**src/rtl/mem_port_arbiter.sv**
```systemverilog
// Arbiter/sequencer sharing one req/ack memory port between instruction fetch
// and the MEM stage, with round-robin fairness and pipeline stall generation.
module mem_port_arbiter #(
  parameter int AW = 32,
  parameter int DW = 32
) (
  input  logic          clk,
  input  logic          rst_n,
  input  logic          if_req,
  input  logic [AW-1:0] if_addr,
  input  logic          flush_if,
  output logic [DW-1:0] if_rdata,
  output logic          if_done,
  input  logic          LeerMem,
  input  logic          EscrMem,
  input  logic [AW-1:0] dm_addr,
  input  logic [DW-1:0] dm_wdata,
  output logic [DW-1:0] dm_rdata,
  output logic          dm_done,
  output logic          stall,
  output logic          stall_if,
  output logic          mem_req,
  output logic          mem_we,
  output logic [AW-1:0] mem_addr,
  output logic [DW-1:0] mem_wdata,
  input  logic [DW-1:0] mem_rdata,
  input  logic          mem_ack
);

  typedef enum logic [1:0] {IDLE, FETCH, DATA} state_t;

  localparam logic GRANT_IF   = 1'b0;
  localparam logic GRANT_DATA = 1'b1;

  state_t        state_q, state_d;
  logic          lastGrant_q, lastGrant_d;
  logic          kill_q, kill_d;
  logic          memReq_q, memReq_d;
  logic          memWe_q, memWe_d;
  logic [AW-1:0] memAddr_q, memAddr_d;
  logic [DW-1:0] memWdata_q, memWdata_d;
  logic [DW-1:0] ifRdata_q, ifRdata_d;
  logic [DW-1:0] dmRdata_q, dmRdata_d;
  logic          ifDone_q, ifDone_d;
  logic          dmDone_q, dmDone_d;

  logic dreq;
  logic freq;
  logic ackSeen;

  // Done-gating keeps the same request from being granted again in its done cycle.
  assign dreq    = (LeerMem | EscrMem) & ~dmDone_q;
  assign freq    = if_req & ~flush_if & ~ifDone_q;
  assign ackSeen = mem_ack & memReq_q;

  always_ff @(posedge clk) begin
    if (!rst_n) begin
      state_q     <= IDLE;
      lastGrant_q <= GRANT_IF;
      kill_q      <= 1'b0;
      memReq_q    <= 1'b0;
      memWe_q     <= 1'b0;
      memAddr_q   <= '0;
      memWdata_q  <= '0;
      ifRdata_q   <= '0;
      dmRdata_q   <= '0;
      ifDone_q    <= 1'b0;
      dmDone_q    <= 1'b0;
    end else begin
      state_q     <= state_d;
      lastGrant_q <= lastGrant_d;
      kill_q      <= kill_d;
      memReq_q    <= memReq_d;
      memWe_q     <= memWe_d;
      memAddr_q   <= memAddr_d;
      memWdata_q  <= memWdata_d;
      ifRdata_q   <= ifRdata_d;
      dmRdata_q   <= dmRdata_d;
      ifDone_q    <= ifDone_d;
      dmDone_q    <= dmDone_d;
    end
  end

  always_comb begin
    state_d     = state_q;
    lastGrant_d = lastGrant_q;
    kill_d      = kill_q;
    memReq_d    = memReq_q;
    memWe_d     = memWe_q;
    memAddr_d   = memAddr_q;
    memWdata_d  = memWdata_q;
    ifRdata_d   = ifRdata_q;
    dmRdata_d   = dmRdata_q;
    ifDone_d    = 1'b0;
    dmDone_d    = 1'b0;

    unique case (state_q)
      IDLE: begin
        // On contention the grant alternates away from the previous winner.
        if (dreq && (!freq || lastGrant_q == GRANT_IF)) begin
          state_d     = DATA;
          memReq_d    = 1'b1;
          memWe_d     = EscrMem;
          memAddr_d   = dm_addr;
          memWdata_d  = dm_wdata;
          lastGrant_d = GRANT_DATA;
        end else if (freq) begin
          state_d     = FETCH;
          memReq_d    = 1'b1;
          memWe_d     = 1'b0;
          memAddr_d   = if_addr;
          lastGrant_d = GRANT_IF;
          kill_d      = 1'b0;
        end
      end

      FETCH: begin
        // A flushed fetch still runs to completion; only its result is dropped.
        if (flush_if) begin
          kill_d = 1'b1;
        end
        if (ackSeen) begin
          memReq_d = 1'b0;
          state_d  = IDLE;
          if (!(kill_q || flush_if)) begin
            ifRdata_d = mem_rdata;
            ifDone_d  = 1'b1;
          end
        end
      end

      DATA: begin
        if (ackSeen) begin
          memReq_d = 1'b0;
          state_d  = IDLE;
          dmDone_d = 1'b1;
          if (!memWe_q) begin
            dmRdata_d = mem_rdata;
          end
        end
      end

      default: begin
        state_d = IDLE;
      end
    endcase
  end

  assign stall     = dreq;
  assign stall_if  = dreq | freq;
  assign mem_req   = memReq_q;
  assign mem_we    = memWe_q;
  assign mem_addr  = memAddr_q;
  assign mem_wdata = memWdata_q;
  assign if_rdata  = ifRdata_q;
  assign if_done   = ifDone_q;
  assign dm_rdata  = dmRdata_q;
  assign dm_done   = dmDone_q;

endmodule

```
**config.mk**
```make
export PLATFORM = asap7
export DESIGN_NAME = mem_port_arbiter
export DESIGN_NICKNAME = d
export VERILOG_FILES = /design/src/rtl/mem_port_arbiter.sv
export SDC_FILE = /design/constraint.sdc
export NUM_CORES = 1
export LEC_CHECK = 0
export BUFFER_PORTS_ARGS = -buffer_cell BUFx2_ASAP7_75t_R
export CAP_MARGIN = 40
export CORE_ASPECT_RATIO = 0.6
export CORE_MARGIN = 2
export CORE_UTILIZATION = 50
export CORNER = TC
export CTS_CLUSTER_DIAMETER = 20
export DETAILED_ROUTE_END_ITERATION = 8
export GPL_TIMING_DRIVEN = 0
export PLACE_DENSITY = 0.94
export SETUP_SLACK_MARGIN = 10.0
export SYNTH_ARGS = -nofsm -noshare
export SYNTH_HDL_FRONTEND = slang
export SYNTH_SLANG_ARGS = --single-unit
export TNS_END_PERCENT = 5
```
**constraint.sdc**
```tcl
# times in ps, capacitances in fF
create_clock -name clk -period 330 [get_ports clk]
set_clock_uncertainty 5 [all_clocks]
set_input_delay 66 -clock clk [delete_from_list [all_inputs] [get_ports clk]]
set_output_delay 66 -clock clk [all_outputs]
set_load 2 [all_outputs]
```
# Word-level counts from Yosys, hierarchy flattened
# Index checks and enable logic that the tools add are counted.
[op_classes]
n_eq_ne = 7
n_mux = 18
bitwise = 12
n_reduce_logical = 18
[ops]
columns = ["cell", "count"]
rows = [
  ["32-bit 2-to-1 mux", 2],
  ["3-bit AND reduction", 4],
  ["1-bit 2-to-1 mux", 10],
  ["2-bit AND reduction", 4],
  ["2-bit 2-to-1 mux", 3],
  ["2-bit != test (second input constant)", 3],
  ["1-bit NOT", 6],
  ["2-bit nonzero test", 3],
  ["1-bit bitwise AND", 4],
  ["1-bit one-hot mux with 2 select lines", 2],
  ["2-bit one-hot mux with 2 select lines", 1],
  ["4-bit AND reduction", 1],
  ["3-bit != test (second input constant)", 1],
  ["2-bit by 1-bit equality test with 1-bit output (second input constant)", 1],
  ["2-bit equality test (second input constant)", 1],
  ["2-bit logical NOT", 1],
  ["1-bit logical OR", 2],
  ["2-bit by 1-bit != test with 1-bit output (second input constant)", 1],
  ["1-bit bitwise OR", 2],
  ["2-bit OR reduction", 1],
  ["1-bit logical AND", 1],
  ["1-bit logical NOT", 1],
]
[word_totals]
register_bits = 136
in_bits = 135
out_inout_bits = 134
elab_cells = 66

# Longest topological paths before layout
# Gate-level depths: netlist of run 1.
[logic_depth]
depth_word = 8
mapped_depth = 7
depth_no_buf = 5

# Worst setup path before layout of run 1
# Ideal clock, no wire load.
[synth_timing]
kind = "input to register"
startpoint = "input port EscrMem"
endpoint = "register memAddr_q[23] (netlist: mem_addr[23])"
setup_ps = 18.0
t_arrival_ps = 243.0
t_required_ps = 307.0
path_slack_ps = 64.0
cell_stages = 7
path_buffers = 2
cell_sequence = "OR2x2 AO32x1 BUFx3 AND3x2 BUFx2 OA21x2 OA21x2"
[synth_between]
elab_chain_cells = 5
elab_cells_between_ends = 6
cone_classes = "1 x mux; 2 x bitwise; 3 x reduce/logical"
[synth_rtl]
columns = ["item", "line", "source"]
rows = [
  ["start, declared", "15", "input logic EscrMem,"],
  ["1-bit bitwise OR (*)", "52", "assign dreq = (LeerMem | EscrMem) & ~dmDone_q;"],
  ["1-bit bitwise AND (*)", "52", ""],
  ["1-bit logical AND (*)", "100", "if (dreq && (!freq || lastGrant_q == GRANT_IF)) begin"],
  ["2-bit nonzero test (no line)", "n/a", ""],
  ["2-bit AND reduction (no line)", "n/a", ""],
  ["end signal, assigned", "75", "memAddr_q <= memAddr_d;"],
  ["end, declared", "40", "logic [AW-1:0] memAddr_q, memAddr_d;"],
]
# Mark *: on every way between the ends. The rest lies on a longest branch, timed or not.
# A chain may end at the register's enable or synchronous reset.

# Worst setup path after layout of run 1
[layout_timing]
startpoint = "register dmDone_q (netlist: dm_done)"
endpoint = "output port stall_if"
[layout_between]
elab_chain_cells = 3
[layout_rtl]
columns = ["item", "line", "source"]
rows = [
  ["start, declared", "45", "logic dmDone_q, dmDone_d;"],
  ["start signal, assigned", "80", "dmDone_q <= dmDone_d;"],
  ["1-bit NOT", "52", ""],
  ["1-bit bitwise AND", "52", ""],
  ["1-bit bitwise OR", "150", "assign stall_if = dreq | freq;"],
  ["end, declared", "21", "output logic stall_if,"],
]
# Every way passes these cells.

==> results of run 1 <==
## cell families after synthesis
group	Yosys count	synth area share, %
buf+inv	194	12.6
flops	136	46.6
simple gates	147	15.4
compound gates	202	25.5
## final cells by class
class / count / area share [%]
clock buffer: 21 / 4.04
multi-input combinational: 349 / 30.8
buffer: 53 / 3.97
timing repair buffer: 267 / 17.2
clock inverter: 11 / 1.61
inverter: 140 / 5.44
tap: 72 / 1.86
sequential: 136 / 35.1
## per-stage QoR
step	hold WS, ps	area (sq um)	std cells
2_1_floorplan	50.2	85.2	679
4_1_cts	3.35	113	1049
3_3_place_gp	52.2	107	1018
6_report	5.48	113	1049
5_1_grt	1.69	113	1049
3_5_place_dp	52.2	107	1018
## where the power goes
group	total, mW	switching (mW)	internal (mW)
logic	0.350	0.169	0.181
registers	0.585	0.0175	0.568
clock network	0.539	0.227	0.312
total	1.47	0.413	1.06
## synthesized netlist by cell type, drive strengths merged
library cell / n
INV: 140
DFFHQN: 136
OA211: 97
OA21: 68
NAND2: 67
BUF: 54
AND3: 34
AO21: 33
OR2: 32
AND2: 3
OR4: 3
AND4: 2
AO32: 2
NOR2: 2
AND5: 1
AO22: 1
AOI221: 1
NAND3: 1
OR3: 1
OR5: 1
## repair_timing
item,CTS,global route
endpoints found under the setup margin,1,0
setup buffers,0,0
hold endpoints to repair,0,0
## per-layer routing
metal  part of all wire, %  vias to the layer above
M1                       -                     2782
M2                      38                     3605
M3                      35                      612
M4                      20                      144
M5                     6.8                        0
M6                       0                        0
M7                       0                        -
## flip-flops by register name, summed over array words and instances, names as in the netlist
signal,flops
mem_we,1
if_done,1
lastGrant_q,1
mem_wdata,32
kill_q,1
mem_addr,32
state_q,2
if_rdata,32
dm_done,1
mem_req,1
dm_rdata,32
## worst max path at each step
stage,start,end,slack (ps),cells after the start
floorplan,EscrMem,mem_addr[23]$_SDFFE_PN0P_,64,7
global placement,if_req,mem_addr[6]$_SDFFE_PN0P_,27,7
detailed placement,if_req,mem_addr[6]$_SDFFE_PN0P_,26,7
CTS,dm_done$_SDFF_PN0_,stall_if,33,3
global route,dm_done$_SDFF_PN0_,stall_if,27,3
finish,dm_done$_SDFF_PN0_,stall_if,34,3
==> impl_metrics.csv, run 1 <==
group,metric,value,unit
route,drt_first_pass_iters,5,
setup_path,criticalPathCategory,"reg2out",
floorplanning,die_h,14.1,microns
floorplanning,ios,269,
route,vias_per_cell,6.81,
final_layout,seqCellArea,39.7,sq um
route,drt_iter0_markers,131,
route,drc_errors,0,
route,route.m4.wl,490,microns
setup_path,r2r_end,"mem_addr[6]$_SDFFE_PN0P_",
synthesis,netlist_area,85.2,sq um
setup_path,cp_top_family,"flip-flops",
power,total_power,1.47,mW
hold_path,hp-start,"mem_ack",
global_route,grt_use_m3,14.7,%
clock_tree,cts_tree,"built",
global_route,m4_usage,8.95,%
placement,gp_congestion,0.590,
hold_path,hold_class,"in2reg",
clock_tree,ctsHoldBuffers,0,
final_layout,num-nets-final,1099,
synthesis,synth_area_leader_cell,"DFFHQNx1",
sta,fin_setup_tns,0,ps
clock_tree,clock-root-buffer,"BUFx4",
route,routed_wl,2.46,mm
global_route,top_usage_layer,"M2",
synthesis,ys_top_cells_by_area,"DFFHQNx1, OA211x2, OA21x2",
setup_path,crit_chain,"AO32x1, BUFx3, BUFx2",
setup_path,max_stage_delay,59,ps
global_route,use_m2,22.0,%
route,ant_nets,0,
setup_path,crit_fanout,4,
sta,max_freq,3380,MHz
route,vias,7143,
sta,finalHoldViolations,0,
floorplanning,coreArea,163,sq um
final_layout,n_fill_cell,827,
floorplanning,start_util,52.2,%
setup_path,reg2reg_depth,6,
placement,port_buffers,267,
setup_path,required,259,ps
sta,post-route-period-util,89.8,%
global_route,grt_pass1_wl,3.64,mm
final_layout,mostFrequentLayoutCell,"BUFx2",
sta,setup_viol,0,
setup_path,cp-start-kind,"flip-flop",
synthesis,synth.distinct_cells,25,
synthesis,synth_seq_cells,136,
setup_path,rr_startpoint,"if_done$_SDFF_PN0_",
power,total_leakage_power,110,nW
floorplanning,die_x,20.8,microns
final_layout,num_antenna_cells,0,
power,irDropWorstVdd,4.39,mV
route,wl_m2,928,microns
synthesis,synth-warning-count,1,
clock_tree,cts.repair.resized,0,
global_route,grt_max_degree,19,
sta,finalCriticalPeriod,296,ps
hold_path,hold_path_depth,2,
global_route,grt_pass1_vias,6477,
placement,preCtsSetupSlack,25.7,ps
synthesis,syn_nets,814,
hold_path,min_to,"dm_done$_SDFF_PN0_",
final_layout,final_cell_mix,"BUFx2, INVx1, DFFHQNx1, OA211x2, OA21x2",
sta,drv_slew,0,
synthesis,avgSynthCellArea,0.125,sq um
floorplanning,rows,36,
setup_path,ff2ff_setup_slack,46,ps
final_layout,drive_gt1_share,56.9,%
setup_path,arrival,225,ps
setup_path,cp_num_buf_inv,2,
sta,tightest_slew,62.3,ps
clock_tree,clk_latency,84,ps
final_layout,multi_input_comb_area,34.8,sq um
power,power_density,13000,nW/um^2
global_route,grt_overflow_total,0,
clock_tree,clk_pin_slew,16,ps
placement,dp_hpwl,1.97,mm
final_layout,area_delta_synth_final,32.7,%
clock_tree,cts.sinks,136,
sta,layout_setup_ws,33.8,ps
clock_tree,cts_buffers,17,
global_route,globalRouteTotalUtil,9.90,%
route,wl_per_cell,2.34,microns
final_layout,final_util,69.3,%
job,maxCapViolCount,0,
setup_path,end_kind,"primary output",
synthesis,ys_seq_area_share,46.6,%
sta,slew_headroom,80.5,%
route,wl_m3,872,microns
synthesis,synth_top_area_share,46.6,%
setup_path,crit_slowest_cell,"DFFHQNx1",
clock_tree,cts_max_path_buffers,2,
sta,rsz0062_at_grt,"false",
status,status,"finished clean",
clock_tree,htreeDepth,4,
floorplanning,die_area,294,sq um
synthesis,syn_inst,679,
No activity file was read; power rests on OpenSTA's default activity.
==> run 2: changes to the inputs <==
- ABC_AREA: default -> 1
- CORE_ASPECT_RATIO: 0.6 -> 1.5
- CORE_UTILIZATION: 50 -> 52
- PLACE_DENSITY: 0.94 -> 0.95
- REMOVE_ABC_BUFFERS: default -> 1
==> run 2 against run 1 <==
  * Via count grew 12%
  * Final cell count grew 19%
  * Core utilization grew 4.6 points
  * Critical path type unchanged
  * Largest cell class is now multi-input gates
  * Largest power group unchanged
==> impl_metrics.csv, run 2 <==
group,metric,value,unit
status,status,"finished clean",
clock_tree,cts_max_path_buffers,2,
global_route,m4_usage,6.55,%
synthesis,netlist_area,96.9,sq um
route,routed_wl,2.66,mm
final_layout,area_delta_synth_final,39.0,%
synthesis,synth_top_area_share,40.9,%
sta,slew_headroom,64.4,%
synthesis,yosysMostFrequentCell,"INVx1",
power,power_density,10500,nW/um^2
floorplanning,die_h,20.7,microns
global_route,grt_pass1_wl,3.88,mm
setup_path,criticalPathCategory,"reg2out",
final_layout,mostFrequentLayoutCell,"BUFx2",
sta,max_freq,3160,MHz
sta,drv_slew,0,
power,total_leakage_power,122,nW
setup_path,end_kind,"primary output",
sta,tightest_slew,114,ps
synthesis,ys_async_sr_fraction,0,%
sta,hold_ws,4.71,ps
sta,finalCriticalPeriod,316,ps
synthesis,synth-simple-area-share,13.4,%
synthesis,syn_inst,755,
sta,rsz0062_at_grt,"true",
floorplanning,ios,269,
setup_path,reg2reg_depth,9,
floorplanning,die_x,15.1,microns
setup_path,required,259,ps
power,p_seq_share,39.8,%
synthesis,synth.distinct_cells,19,
route,wl_per_cell,2.12,microns
sta,finalHoldViolations,0,
synthesis,synth-compound-area-share,32.8,%
placement,port_buffers,268,
setup_path,crit_fanout,3,
floorplanning,rows,61,
synthesis,synth_ff_type,"DFFHQNx1",
clock_tree,cts_buffers,17,
global_route,grt_max_degree,44,
placement,gp_congestion,0.563,
setup_path,arrival,245,ps
route,vias,7968,
synthesis,avgSynthCellArea,0.128,sq um
hold_path,min_to,"mem_addr[24]$_SDFFE_PN0P_",
global_route,grt_use_m3,19.1,%
route,drc_errors,0,
final_layout,num_antenna_cells,0,
clock_tree,clk_latency,82,ps
global_route,grt_overflow_total,0,
placement,dpl-instance-area,121,sq um
floorplanning,die_area,314,sq um
hold_path,hold_path_depth,3,
floorplanning,coreArea,182,sq um
clock_tree,clk_pin_slew,14,ps
synthesis,synth_top_cells_by_count,"INVx1, DFFHQNx1, AOI21x1",
power,clockPowerShare,34.4,%
setup_path,rr_startpoint,"dm_done$_SDFF_PN0_",
power,swShare,29.0,%
global_route,top_usage_layer,"M3",
synthesis,synth-xor-area-share,0,%
setup_path,ff2ff_setup_slack,19,ps
synthesis,synth_area_leader_cell,"DFFHQNx1",
setup_path,cp-start-kind,"flip-flop",
hold_path,hold_class,"in2reg",
floorplanning,start_util,53.2,%
job,maxCapViolCount,0,
power,irDropWorstVdd,6.78,mV
power,p_int,1.01,mW
power,comb_power_share,25.8,%
clock_tree,clock-root-buffer,"BUFx4",
synthesis,ys_seq_area_share,40.9,%
final_layout,final_cell_mix,"BUFx2, INVx1, DFFHQNx1, AOI21x1, NAND2x1",
clock_tree,cts_tree,"built",
global_route,use_m2,17.3,%
route,vias_per_cell,6.36,
final_layout,drive_gt1_share,41.9,%
setup_path,r2r_end,"mem_addr[5]$_SDFFE_PN0P_",
clock_tree,htreeDepth,4,
synthesis,synth_fa_ha_area_share,0,%
route,drt_iter0_markers,149,
sta,post-route-period-util,95.8,%
final_layout,num-nets-final,1252,
power,power.switching,0.412,mW
hold_path,hp-start,"dm_addr[24]",
final_layout,final_util,73.9,%
synthesis,synth_comb_area_leader,"compound AO/OA/AOI/OAI gates",
global_route,globalRouteTotalUtil,9.57,%
synthesis,synth_seq_cells,136,
global_route,grt_pass1_vias,7342,
synthesis,ys_top_cells_by_area,"DFFHQNx1, AOI21x1, INVx1",
synthesis,synth-warning-count,1,
final_layout,fin_area,135,sq um
sta,setup_viol,0,
clock_tree,cts.sinks,136,
route,drt_first_pass_iters,4,
placement,dp_hpwl,1.92,mm
route,ant_nets,0,
run 2: cell types whose count changed in the layout (fill, tap and decap cells not counted), sizes merged, moves of 23 or more:
cell    delta
NOR2      +36
OA211     -97
OR2       -32
AOI211    +32
INV       +33
BUF       +84
NAND3     +32
AOI21    +134
AND3      -33
OA21      -36
OAI21     +36
NAND2     -23
run 2: routing by layer:
layer / wire length, microns / part of all wire (%) / vias up
M6: 0 / 0 / 0
M7: 0 / 0 / -
M1: - / - / 3105
M2: 821 / 31 / 4152
M5: 191 / 7.2 / 4
M3: 1270 / 48 / 554
M4: 370 / 14 / 153
run 2: cell type report:
class	instances	area, sq um
multi-input cells	388	44.9
clock buffers	28	4.91
flip-flops and latches	136	39.7
well taps	122	3.56
repair buffers	397	33.5
fillers	712	47.6
inverters	176	7.86
clock inverters	4	0.292
repair inverters	1	0.0875
run 2: worst max-delay path by stage:
stage | slack, ps | from | end | cells past startpoint
3_3_place_gp | -525 | rst_n | dm_rdata[20]$_SDFFE_PN0P_ | 4
3_5_place_dp | -107 | state_q[1]$_SDFFE_PN0P_ | mem_addr[8]$_SDFFE_PN0P_ | 8
2_1_floorplan | -367 | rst_n | dm_rdata[0]$_SDFFE_PN0P_ | 3
6_report | 14 | if_done$_SDFF_PN0_ | stall_if | 5
4_1_cts | 6 | if_done$_SDFF_PN0_ | stall_if | 5
5_1_grt | 1 | if_done$_SDFF_PN0_ | stall_if | 5
run 2: power by group through the flow:
| stage | Sequential (mW) | Combinational, mW | Clock (mW) |
|---|---|---|---|
| detailed placement | 0.579 | 0.336 | 0 |
| finish | 0.565 | 0.366 | 0.489 |
| global route | 0.566 | 0.383 | 0.510 |
| CTS | 0.564 | 0.352 | 0.494 |
| global placement | 0.578 | 0.352 | 0 |
| floorplan | 0.577 | 0.247 | 0 |
run 2: logic make-up after synthesis:
| group | count (synthesis) |
|---|---|
| buf+inv | 231 |
| flops | 136 |
| compound gates | 269 |
| simple gates | 119 |
run 2: timing repair:
action,4_1_cts,5_1_grt
resized for setup,6,5
gates cloned,1,0
pin swaps,1,1
setup buffers,5,4
hold buffers,46,48
setup endpoints to repair,77,36
hold endpoints to repair,41,42
run 2: worst max-delay path, cell delays in order (launching register included):
cell,delay (ps)
DFFHQNx1,55
NAND2x1,28
NOR2x1,26
INVx2,19
NAND2x1,10
BUFx2,23
run 2: metrics by stage:
stage                     std cells  TNS (ps)  worst slack [ps]  power (mW)
after floorplan                 700    -47784              -367       0.824
after global placement         1090    -66962              -525       0.931
after detailed placement       1116     -4304              -107       0.915
after CTS                      1200         0              6.12        1.41
after global routing           1252         0              1.22        1.46
final                          1252         0              13.7        1.42
